===== src/rtl/mem_wb_skid.sv =====
// MEM->WB pipeline register with a one-entry skid buffer.
// mem_ready is registered, so there is no combinational path from wb_ready to mem_ready.
module mem_wb_skid #(
    parameter int ADDR_W = 5,
    parameter int DATA_W = 32,
    parameter int CNT_W  = 32
) (
    input  logic              clk,
    input  logic              rst,
    input  logic              flush,
    input  logic              mem_valid,
    output logic              mem_ready,
    input  logic [ADDR_W-1:0] mem_reg_waddr,
    input  logic              mem_reg_we,
    input  logic [DATA_W-1:0] mem_reg_wdata,
    output logic              wb_valid,
    input  logic              wb_ready,
    output logic [ADDR_W-1:0] wb_reg_waddr,
    output logic              wb_reg_we,
    output logic [DATA_W-1:0] wb_reg_wdata,
    output logic [CNT_W-1:0]  retire_cnt,
    output logic [1:0]        dbg_state
);

    // Handshake: a transfer happens on a rising edge where valid and ready are both 1;
    // valid never depends on ready, and the holder keeps its payload stable until it transfers.

    typedef enum logic [1:0] {
        EMPTY = 2'd0,
        ONE   = 2'd1,
        FULL  = 2'd2
    } state_t;

    state_t state_q, state_d;

    logic              mem_ready_q;
    logic [ADDR_W-1:0] out_addr_q, skid_addr_q;
    logic              out_we_q, skid_we_q;
    logic [DATA_W-1:0] out_data_q, skid_data_q;
    logic [CNT_W-1:0]  retire_cnt_q;

    logic accept;
    logic deliver;
    logic out_valid;
    logic capture_we;
    logic load_out_mem;
    logic load_out_skid;
    logic load_skid;

    assign out_valid  = (state_q != EMPTY);
    assign accept     = mem_valid && mem_ready_q;
    assign deliver    = out_valid && wb_ready;
    // Writes to x0 are architecturally dead; drop the enable at capture time.
    assign capture_we = mem_reg_we && (mem_reg_waddr != '0);

    always_comb begin
        state_d       = state_q;
        load_out_mem  = 1'b0;
        load_out_skid = 1'b0;
        load_skid     = 1'b0;
        case (state_q)
            EMPTY: begin
                if (accept) begin
                    state_d      = ONE;
                    load_out_mem = 1'b1;
                end
            end
            ONE: begin
                if (accept && deliver) begin
                    load_out_mem = 1'b1;
                end else if (accept) begin
                    state_d   = FULL;
                    load_skid = 1'b1;
                end else if (deliver) begin
                    state_d = EMPTY;
                end
            end
            FULL: begin
                if (deliver) begin
                    state_d       = ONE;
                    load_out_skid = 1'b1;
                end
            end
            default: begin
                state_d = EMPTY;
            end
        endcase
        if (flush) begin
            state_d       = EMPTY;
            load_out_mem  = 1'b0;
            load_out_skid = 1'b0;
            load_skid     = 1'b0;
        end
    end

    always_ff @(posedge clk) begin
        if (rst) begin
            state_q     <= EMPTY;
            mem_ready_q <= 1'b1;
        end else begin
            state_q     <= state_d;
            mem_ready_q <= (state_d != FULL);
        end
    end

    always_ff @(posedge clk) begin
        if (rst) begin
            out_addr_q  <= '0;
            out_we_q    <= 1'b0;
            out_data_q  <= '0;
            skid_addr_q <= '0;
            skid_we_q   <= 1'b0;
            skid_data_q <= '0;
        end else begin
            if (load_out_mem) begin
                out_addr_q <= mem_reg_waddr;
                out_we_q   <= capture_we;
                out_data_q <= mem_reg_wdata;
            end else if (load_out_skid) begin
                out_addr_q <= skid_addr_q;
                out_we_q   <= skid_we_q;
                out_data_q <= skid_data_q;
            end
            if (load_skid) begin
                skid_addr_q <= mem_reg_waddr;
                skid_we_q   <= capture_we;
                skid_data_q <= mem_reg_wdata;
            end
        end
    end

    // A deliver in a flush cycle still retires: WB consumed it on that edge.
    always_ff @(posedge clk) begin
        if (rst) begin
            retire_cnt_q <= '0;
        end else if (deliver) begin
            retire_cnt_q <= retire_cnt_q + {{(CNT_W-1){1'b0}}, 1'b1};
        end
    end

    assign mem_ready    = mem_ready_q;
    assign wb_valid     = out_valid;
    assign wb_reg_we    = out_valid && out_we_q;
    assign wb_reg_waddr = out_valid ? out_addr_q : '0;
    assign wb_reg_wdata = out_valid ? out_data_q : '0;
    assign retire_cnt   = retire_cnt_q;
    assign dbg_state    = state_q;

endmodule

===== config.mk =====
export PLATFORM = ihp-sg13g2
export DESIGN_NAME = mem_wb_skid
export DESIGN_NICKNAME = d
export VERILOG_FILES = /design/src/rtl/mem_wb_skid.sv
export SDC_FILE = /design/constraint.sdc
export NUM_CORES = 1
export LEC_CHECK = 0
export ABC_AREA = 1
export BUFFER_PORTS_ARGS = -buffer_cell sg13g2_buf_2
export CAP_MARGIN = 5
export CORE_MARGIN = 20
export CORE_UTILIZATION = 59
export DETAILED_ROUTE_END_ITERATION = 12
export HOLD_SLACK_MARGIN = 0.06
export PLACE_DENSITY = 0.95
export SKIP_CTS_REPAIR_TIMING = 1
export SYNTH_ARGS = -nofsm -noshare
export SYNTH_HDL_FRONTEND = slang
export SYNTH_SLANG_ARGS = --single-unit

===== constraint.sdc =====
create_clock -name clk -period 1.9 [get_ports clk]
set_input_delay 0 -clock clk [delete_from_list [all_inputs] [get_ports clk]]
set_output_delay 0 -clock clk [all_outputs]
set_load 0.005 [all_outputs]

==> results_dict.tcl, run 1 <==
set metrics [dict create \
    cts_buffer_depth 2 \
    port_buffers 116 \
    ios 117 \
    cts.sinks 111 \
    slowest_delay_ns 0.40 \
    post_route_cells_drive_above_1_share_pct 15.47 \
    cts_tree "done" \
    clkLatencyLatePin_ns 0.34 \
    hold_viol 0 \
    ys_seq_area_share_pct 56.46 \
    drt_iter0_drc 344 \
    fin_crit_sh_pct 86.19 \
    drc 0 \
    synth_cell_type_count 23 \
    row_count 33 \
    critical_path.cell_chain "nor2_1 -> nand2_1 -> inv_1 -> nor2_1 -> a22oi_1 -> a21oi_1 -> dlygate4sd3_1" \
    synth_top_area_share_pct 56.46 \
    required_ns 2.12 \
    hold_depth 3 \
    start_util_pct 60.70 \
    endpoint_kind "register" \
    drt-pass1-iter-count 4 \
    power.density_nw_per_um2 366.2 \
    crit_path_max_fanout 8 \
    synth_cells 623 \
    clk_pin_slew_ns 0.04 \
    antenna_cells 0 \
    finalWorstSetupSlack_ns 0.2624 \
    cp_slowest_cell "dlygate4sd3_1" \
    cp_top_family "buffers and inverters" \
    fin_worst_skew_ns 0.003494 \
    coreArea_um2 15870 \
    dp_hpwl_um 15810 \
    crit_cells 7 \
    cp_common_cell "nor2_1" \
    ant_nets 0 \
    routedWlPerCell_um 22.97 \
    criticalPathCategory "reg -> reg" \
    wl_um 21390 \
    metal4_wirelength_um 1336 \
    syn_area_um2 9631 \
    cp-start-kind "register" \
    ys_ff_latch 111 \
    drv_fanout 1 \
    grtUsageTotal_pct 9.322 \
    rr_worst_depth 7 \
    yosys_warnings 1 \
    grt_pass1_wl_um 30400 \
    vdd_drop_max_mv 5.104 \
    fmaxAchievable_mhz 610.7 \
    run_status "finished with violations" \
    grt_overflow 0 \
    syn2layout_area_growth_pct 32.35 \
    place_congestion 0.5396 \
    fp.dieH_um 167.8 \
    numCtsBuffers 17 \
    grt_setup_unrepaired "no" \
    metal2_length_um 11520 \
    die_w_um 167.8 \
    grt_pass1_vias 4819 \
    grt_antenna_before_repair 0 \
    vias 5198 \
    synth_area_leaders "dfrbpq_1, a21oi_1, o21ai_1" \
    syn_avg_cell_area_um2 15.46 \
    yosysTopAreaCell "dfrbpq_1" \
    setup_viol 0 \
    dieArea_um2 28150 \
    fin_crit_ns 1.638 \
    tap-cell-count 0 \
    violations "max-fanout violations" \
    drv_slew 0 \
    crit_arrival_ns 1.86 \
    leakage_nw 289.8 \
    hold_path_class "in -> reg" \
    root_buffer "buf_4" \
    dpl_worst_slack_ns 0.3937 \
    cap_violations 0 \
    nets 975 \
    drt-vias-per-instance 5.583 \
    totalNegativeSetupSlack_ns 0 \
    htree_levels 4 \
    cp_num_buf_inv 2 \
    wl_metal3_um 8528 \
    tightest_slew_ns 0.3355 \
    grt_max_degree 17 \
    max_slew_margin_pct 86.62 \
]
-- final cells by class --
cell class              instances  area [µm²]
multi-input cells             401        3509
flip-flops and latches        111        5438
inverters                      69       375.6
tie cells                     111       805.6
fillers                       577        3121
clock buffers                  17       391.9
clock inverters                 1       5.443
repair buffers                221        2221
-- layout by cell type (no fill, tap or decap) --
| master | instances |
|---|---|
| tiehi | 111 |
| nor3_2 | 2 |
| nor2b_2 | 1 |
| nand4_1 | 5 |
| dlygate4sd3_1 | 44 |
| nand2b_1 | 3 |
| or2_1 | 1 |
| dfrbpq_1 | 111 |
| nor2_1 | 34 |
| nand2_2 | 1 |
| nor2_2 | 3 |
| nand3_1 | 7 |
| buf_8 | 16 |
| buf_2 | 120 |
| and2_1 | 5 |
| inv_1 | 70 |
| a22oi_1 | 2 |
| nor3_1 | 29 |
| o21ai_1 | 74 |
| nor2b_1 | 45 |
| a21oi_1 | 123 |
| nand2_1 | 63 |
| and3_1 | 2 |
| buf_4 | 1 |
| buf_1 | 57 |
| nor4_1 | 1 |
-- per-stage QoR --
step / instances / utilization [%] / cell area, µm² / hold slack (ns) / power (W)
finish: 931 / 80.33 / 12750 / 0.2012 / 0.004667
global route: 931 / 80.33 / 12750 / 0.1877 / 0.004798
CTS: 887 / 75.80 / 12030 / -0.1910 / 0.004615
detailed placement: 869 / 73.30 / 11630 / 0.1672 / 0.003471
global placement: 869 / 73.30 / 11630 / 0.1604 / 0.003460
floorplan: 733 / - / 10430 / 0.1230 / 0.003380
-- registers in the layout (all words and copies together), names as in the netlist --
register     count
dbg_state        2
mem_ready        1
out_addr_q       5
out_data_q      32
out_we_q         1
retire_cnt      32
skid_addr_q      5
skid_data_q     32
skid_we_q        1
-- routing by layer --
layer   track usage, %  share of wire [%]  up-vias
Metal3           13.34                 40      229
Metal4          0.1455                6.2        2
Metal2           25.28                 54     2318
Metal5               0              0.019        -
Metal1               -                  -     2649
-- path summary, 6_finish.rpt --
kind / start / end / slack (ns)
setup / recovery: dbg_state[1] / out_data_q[1] / 0.26
hold / removal: rst / retire_cnt[8] / 0.20
setup reg to reg: dbg_state[1] / out_data_q[1] / 0.26
hold reg to reg: skid_data_q[0] / skid_data_q[0] / 0.29
-- cells in the mapped netlist, drive strengths merged --
cell type / n
and3: 2
tiehi: 1
nand4: 5
a22oi: 2
nor4: 1
inv: 69
nor2: 37
or2: 1
nand2b: 3
a21oi: 123
and2: 5
nand2: 64
nand3: 7
dfrbpq: 111
o21ai: 74
nor2b: 46
buf: 41
nor3: 31
-- worst register-to-register path, stage delays in order (launching register included) --
cell	delay (ns)
dfrbpq_1	0.23
nor2_1	0.08
nand2_1	0.12
inv_1	0.12
nor2_1	0.30
a22oi_1	0.16
a21oi_1	0.11
dlygate4sd3_1	0.40
-- where the power goes --
| group | total (W) | internal (W) | switching (W) |
|---|---|---|---|
| combinational | 0.000293 | 0.000127 | 0.000166 |
| sequential | 0.00322 | 0.00320 | 0.0000122 |
| clock | 0.00116 | 0.000637 | 0.000520 |
-- kinds of logic (layout without fill, tap and decap cells) --
logic type,count (synthesis),after routing,synth area share (%)
compound gates,199,199,18.78
other cells,1,111,0.07536
simple gates,202,202,17.65
buf+inv,110,308,7.027
flops,111,111,56.46
Note: power is estimated with default switching activity, not from simulation.
==> inputs of run 2 (changes only) <==
--- a/config.mk
+++ b/config.mk
@@ -6,7 +6,7 @@
 export NUM_CORES = 1
 export LEC_CHECK = 0
 export ABC_AREA = 1
-export BUFFER_PORTS_ARGS = -buffer_cell sg13g2_buf_2
+export BUFFER_PORTS_ARGS = -buffer_cell sg13g2_buf_4
 export CAP_MARGIN = 5
 export CORE_MARGIN = 20
 export CORE_UTILIZATION = 59
==> run 2 against run 1 <==
The flow still finishes with violations (max-fanout violations). Count of clock-buffer cells in the layout stayed put. Sequential cell count did not move. Maximum frequency rose by 4.8%. Sequential power about the same. Clock skew grew 0.0015 ns. Worst setup slack improved by 0.075 ns. Power grew 1.2%.
==> results_dict.tcl, run 2 (synthesis gave the netlist of run 1 again) <==
set metrics [dict create \
    fmaxAchievable_mhz 640.1 \
    drv_slew 0 \
    dieArea_um2 28150 \
    vdd_drop_max_mv 7.300 \
    vias 5483 \
    violations "max-fanout violations" \
    crit_path_max_fanout 8 \
    antenna_cells 0 \
    grt_overflow 0 \
    netSwitchingFraction_pct 15.50 \
    cts_buffer_depth 2 \
    hold_path_class "in -> reg" \
    htree_levels 4 \
    grt_pass1_vias 4949 \
    crit_arrival_ns 1.77 \
    ant_nets 0 \
    run_status "finished with violations" \
    multi_input_area_um2 3509 \
    drc 0 \
    drt-vias-per-instance 5.889 \
    power.density_nw_per_um2 352.7 \
    syn2layout_area_growth_pct 38.98 \
    clk_pin_slew_ns 0.04 \
    r2r_start "dbg_state[0]" \
    criticalPathCategory "reg -> reg" \
    totalNegativeSetupSlack_ns 0 \
    p_sw_w 0.0007320 \
    fin_crit_ns 1.562 \
    tightest_slew_ns 0.2956 \
    grt_setup_unrepaired "no" \
    fillCellCount 517 \
    root_buffer "buf_4" \
    routedWlPerCell_um 25.46 \
    cp-start-kind "register" \
    holdCritStartpoint "mem_reg_waddr[0]" \
    port_buffers 116 \
    fin_crit_sh_pct 82.23 \
    tap-cell-count 0 \
    grtUsageTotal_pct 9.834 \
    final_cell_mix "a21oi_1, buf_4, dfrbpq_1, tiehi, o21ai_1" \
    p_int_w 0.003989 \
    grt_max_degree 17 \
    grt_antenna_before_repair 0 \
    dp_hpwl_um 16660 \
    drt-pass1-iter-count 4 \
    seqCellArea_um2 5438 \
    rr_worst_depth 8 \
    endpoint_kind "register" \
    die_w_um 167.8 \
    slowest_delay_ns 0.25 \
    hold_depth 4 \
    row_count 33 \
    cp_slowest_cell "nor3_2" \
    fp.dieH_um 167.8 \
    drv_fanout 1 \
    nets 975 \
    clockPowerShare_pct 25.0 \
    wl_um 23700 \
    critical_path.cell_chain "nor2_2 -> nor2_2 -> nand2_2 -> nor3_2 -> nand4_1 -> nor3_2 -> nand3_1 -> a21oi_1" \
    rrSetupSlack_ns 0.34 \
    ios 117 \
    leakage_nw 273.1 \
    cap_violations 0 \
    grt_pass1_wl_um 32050 \
    whs_ns 0.2608 \
    coreArea_um2 15870 \
    required_ns 2.11 \
    hold_path_end "skid_addr_q[0]" \
    r2r_end "retire_cnt[29]" \
    max_slew_margin_pct 88.21 \
    post_route_cells_drive_above_1_share_pct 15.36 \
    clkLatencyLatePin_ns 0.34 \
    post-route-util_pct 84.36 \
    fin_worst_skew_ns 0.004985 \
    setup_viol 0 \
    cts.sinks 111 \
    numCtsBuffers 17 \
    start_util_pct 60.70 \
    hold_viol 0 \
    cp_num_buf_inv 0 \
    mostFrequentLayoutCell "a21oi_1" \
    p_comb_share_pct 6.9 \
    pwr-share-seq_pct 68.1 \
    cts_tree "done" \
    drt_iter0_drc 473 \
    place_congestion 0.5465 \
    cp_top_family "simple AND/OR/NAND/NOR gates" \
]
-- run 2: changes by cell type in the layout (fill, tap and decap cells not counted), sizes merged --
cell	previous run	this run
buf	194	193
dlygate4sd3	44	45
-- run 2: final cells by class --
class                           instances  share of cell area, %
Inverter                               69                  2.806
Clock buffer                           17                  2.928
Multi-Input combinational cell        401                  26.22
Timing Repair Buffer                  221                  21.36
Tie cell                              111                  6.019
Sequential cell                       111                  40.63
Clock inverter                          1                0.04067
-- run 2: stage by stage --
step,total power (W),instances,instance area [µm²],setup WS [ns]
floorplan,0.003380,733,10430,0.6661
global placement,0.003484,868,12250,0.5399
detailed placement,0.003496,868,12250,0.3634
CTS,0.004643,886,12650,0.3532
global route,0.004833,931,13380,0.1270
finish,0.004721,931,13380,0.3376
-- run 2: how the worst max path moves through the flow --
stage | slack [ns] | end | cells past startpoint | start
2_1_floorplan | 0.67 | retire_cnt[28] | 9 | dbg_state[0]
3_3_place_gp | 0.54 | retire_cnt[28] | 9 | dbg_state[0]
3_5_place_dp | 0.36 | retire_cnt[29] | 8 | dbg_state[0]
4_1_cts | 0.35 | retire_cnt[29] | 8 | dbg_state[0]
5_1_grt | 0.13 | retire_cnt[28] | 9 | dbg_state[0]
6_report | 0.34 | retire_cnt[29] | 8 | dbg_state[0]
-- run 2: routing by layer --
layer   wire (µm)  GRT usage (%)
Metal2      12720          26.62
Metal3       9079          13.98
Metal4       1896         0.3233
Metal5          8              0
-- run 2: worst reg2reg max path, delay by kind of cell (launching register included) --
family	cells	stage delay, ns
DFF	1	0.23
AOI/OAI and AO/OA	1	0.10
and+or+nand+nor	7	1.11
-- run 2: power by group through the flow --
| stage | logic (W) | registers, W | clock network [W] |
|---|---|---|---|
| 2_1_floorplan | 0.000133 | 0.00325 | 0 |
| 3_3_place_gp | 0.000234 | 0.00325 | 0 |
| 3_5_place_dp | 0.000244 | 0.00325 | 0 |
| 4_1_cts | 0.000247 | 0.00321 | 0.00118 |
| 5_1_grt | 0.000353 | 0.00322 | 0.00126 |
| 6_report | 0.000324 | 0.00322 | 0.00118 |
==> inputs of run 3 (changes only) <==
--- a/config.mk
+++ b/config.mk
@@ -5,14 +5,14 @@
 export SDC_FILE = /design/constraint.sdc
 export NUM_CORES = 1
 export LEC_CHECK = 0
-export ABC_AREA = 1
+export ABC_AREA = 0
 export BUFFER_PORTS_ARGS = -buffer_cell sg13g2_buf_4
 export CAP_MARGIN = 5
 export CORE_MARGIN = 20
-export CORE_UTILIZATION = 59
+export CORE_UTILIZATION = 56
 export DETAILED_ROUTE_END_ITERATION = 12
 export HOLD_SLACK_MARGIN = 0.06
-export PLACE_DENSITY = 0.95
+export PLACE_DENSITY = 0.92
 export SKIP_CTS_REPAIR_TIMING = 1
 export SYNTH_ARGS = -nofsm -noshare
 export SYNTH_HDL_FRONTEND = slang
==> constraint.sdc (replaced) <==
create_clock -name clk -period 1.44 [get_ports clk]
set_input_delay 0 -clock clk [delete_from_list [all_inputs] [get_ports clk]]
set_output_delay 0 -clock clk [all_outputs]
set_load 0.005 [all_outputs]
==> run 3 against run 2 <==
Register-to-register slack worse by 0.29 ns. The run still ends with max-fanout violations unresolved. Sequential share of layout area down 1.3 points. Highest routed layer is now Metal4. Maximum frequency up 12%. Largest cell class unchanged.
==> results_dict.tcl, run 3 <==
set metrics [dict create \
    run_status "finished with violations" \
    violations "max-fanout violations" \
    ys.flop_type "dfrbpq_1" \
    nets 961 \
    setup_viol 0 \
    required_ns 1.64 \
    port_buffers 116 \
    max_slew_margin_pct 89.62 \
    mostFrequentLayoutCell "buf_4" \
    wl_um 22390 \
    metal2_length_um 12550 \
    finalWorstSetupSlack_ns 0.04972 \
    fin_crit_ns 1.390 \
    rrSetupSlack_ns 0.05 \
    row_count 34 \
    final_cell_mix "buf_4, dfrbpq_1, tiehi" \
    ios 117 \
    p_sw_w 0.0009698 \
    dpl_worst_slack_ns -0.02976 \
    ys_seq_area_share_pct 53.81 \
    tap-cell-count 0 \
    synth_cells 607 \
    dp_hpwl_um 16970 \
    cp-start-kind "register" \
    grt_pass1_wl_um 32570 \
    fillCellCount 636 \
    holdCritStartpoint "mem_valid" \
    coreArea_um2 17210 \
    cp_common_cell "nand4_1" \
    grt_pass1_vias 4831 \
    drv_slew 0 \
    cap_violations 0 \
    power.density_nw_per_um2 455.9 \
    endpoint_kind "register" \
    seqCellArea_um2 5438 \
    vdd_drop_max_mv 3.927 \
    routedWlPerCell_um 24.42 \
    fin_crit_sh_pct 96.55 \
    hold_path_end "dbg_state[1]" \
    synth_cell_type_count 29 \
    multi_input_area_um2 4260 \
    start_util_pct 58.72 \
    yosys_warnings 1 \
    ys_ff_latch 111 \
    wl_metal3_um 9153 \
    htree_levels 4 \
    crit_path_max_fanout 4 \
    place_congestion 0.5506 \
    drc 0 \
    slowest_delay_ns 0.25 \
    vias 5074 \
    drt-pass1-iter-count 4 \
    hold_depth 5 \
    synth_top_area_share_pct 53.81 \
    rr_worst_depth 7 \
    grt_antenna_before_repair 0 \
    r2r_start "retire_cnt[17]" \
    critical_path.cell_chain "nand4_1 -> nor3_1 -> nand4_1 -> buf_2 -> buf_1 -> xnor2_1 -> nor2_1" \
    syn_area_um2 10110 \
    antenna_cells 0 \
    hold_viol 0 \
    dieArea_um2 30390 \
    metal4_wirelength_um 690 \
    clk_pin_slew_ns 0.04 \
    grt_max_degree 17 \
    hold_path_class "in -> reg" \
    syn2layout_area_growth_pct 36.95 \
    yosysTopAreaCell "dfrbpq_1" \
    leakage_nw 323.2 \
    syn_avg_cell_area_um2 16.65 \
    cts.sinks 111 \
    cts_tree "done" \
    numCtsBuffers 17 \
    yosysMostFrequentCell "dfrbpq_1" \
    fin_worst_skew_ns 0.004382 \
    final_area_um2 13840 \
    p_int_w 0.005340 \
    ant_nets 0 \
    p_comb_share_pct 7.3 \
    drv_fanout 1 \
    synthTopCellsByCount "dfrbpq_1, nor2_1, nand2_1, nor3_1, buf_1" \
    die_w_um 174.3 \
    crit_arrival_ns 1.59 \
    synth_area_leaders "dfrbpq_1, nor2_1, mux2_1" \
    grt_overflow 0 \
    r2r_end "retire_cnt[29]" \
    pwr-share-seq_pct 68.0 \
    fp.dieH_um 174.3 \
    place_area_um2 12700 \
    drt-vias-per-instance 5.533 \
    netSwitchingFraction_pct 15.37 \
    clockPowerShare_pct 24.6 \
    totalNegativeSetupSlack_ns 0 \
    drt_iter0_drc 280 \
    fmaxAchievable_mhz 719.3 \
    cp_slowest_cell "nor3_1" \
    clkLatencyLatePin_ns 0.33 \
    power_w 0.006310 \
    grtUsageTotal_pct 9.194 \
    root_buffer "buf_4" \
    tightest_slew_ns 0.2603 \
    post_route_cells_drive_above_1_share_pct 15.70 \
    cts_buffer_depth 2 \
    criticalPathCategory "reg -> reg" \
]
[run 3: per-stage QoR]
stage / util, % / hold WS (ns) / cells
6_report: 80.41 / 0.08785 / 917
5_1_grt: 80.41 / 0.06521 / 917
4_1_cts: 76.10 / -0.1885 / 869
3_5_place_dp: 73.79 / 0.1646 / 851
3_3_place_gp: 73.79 / 0.1557 / 851
2_1_floorplan: - / 0.1058 / 717
[run 3: cell families after synthesis]
kind of cell | synth area share, %
XOR/XNOR | 4.022
other | 0.07181
AND/OR/NAND/NOR | 26.23
flip-flops | 53.81
AO/OA/AOI/OAI | 4.452
buffers and inverters | 4.057
multiplexers | 7.361
[run 3: how the worst max path moves through the flow]
stage / cells after the start / slack, ns / endpoint / from
after detailed placement: 5 / -0.03 / retire_cnt[31] / retire_cnt[4]
after global routing: 7 / -0.02 / retire_cnt[29] / retire_cnt[15]
after CTS: 5 / -0.04 / retire_cnt[31] / retire_cnt[4]
after global placement: 5 / 0.12 / retire_cnt[31] / retire_cnt[4]
after floorplan: 7 / 0.04 / retire_cnt[31] / dbg_state[0]
final: 7 / 0.05 / retire_cnt[29] / retire_cnt[17]
[run 3: routing by layer]
metal / up-vias / GRT usage (%) / part of all wire [%]
Metal2: 2342 / 24.55 / 56
Metal5: - / 0 / 0
Metal4: 0 / 0 / 3.1
Metal3: 137 / 13.54 / 41
Metal1: 2595 / - / -
[run 3: layout make-up]
type                    count  share of cell area, %
flip-flops and latches    111                  39.29
inverters                   8                 0.3146
multi-input cells         440                  30.78
clock buffers              17                  2.832
tie cells                 111                  5.821
repair buffers            229                  20.92
clock inverters             1                0.03933
[run 3: worst max-delay path: cells and delay by family (launching register included)]
family	cells	cell delay (ns)
xor gates and xnor gates	1	0.12
buffers and inverters	2	0.21
DFF	1	0.24
and+or+nand+nor	4	0.70
[run 3: power by group through the flow]
stage	Clock, W	Sequential, W	Combinational (W)
2_1_floorplan	0	0.00433	0.000208
3_3_place_gp	0	0.00434	0.000352
3_5_place_dp	0	0.00434	0.000368
4_1_cts	0.00158	0.00429	0.000372
5_1_grt	0.00168	0.00430	0.000505
6_report	0.00156	0.00429	0.000461
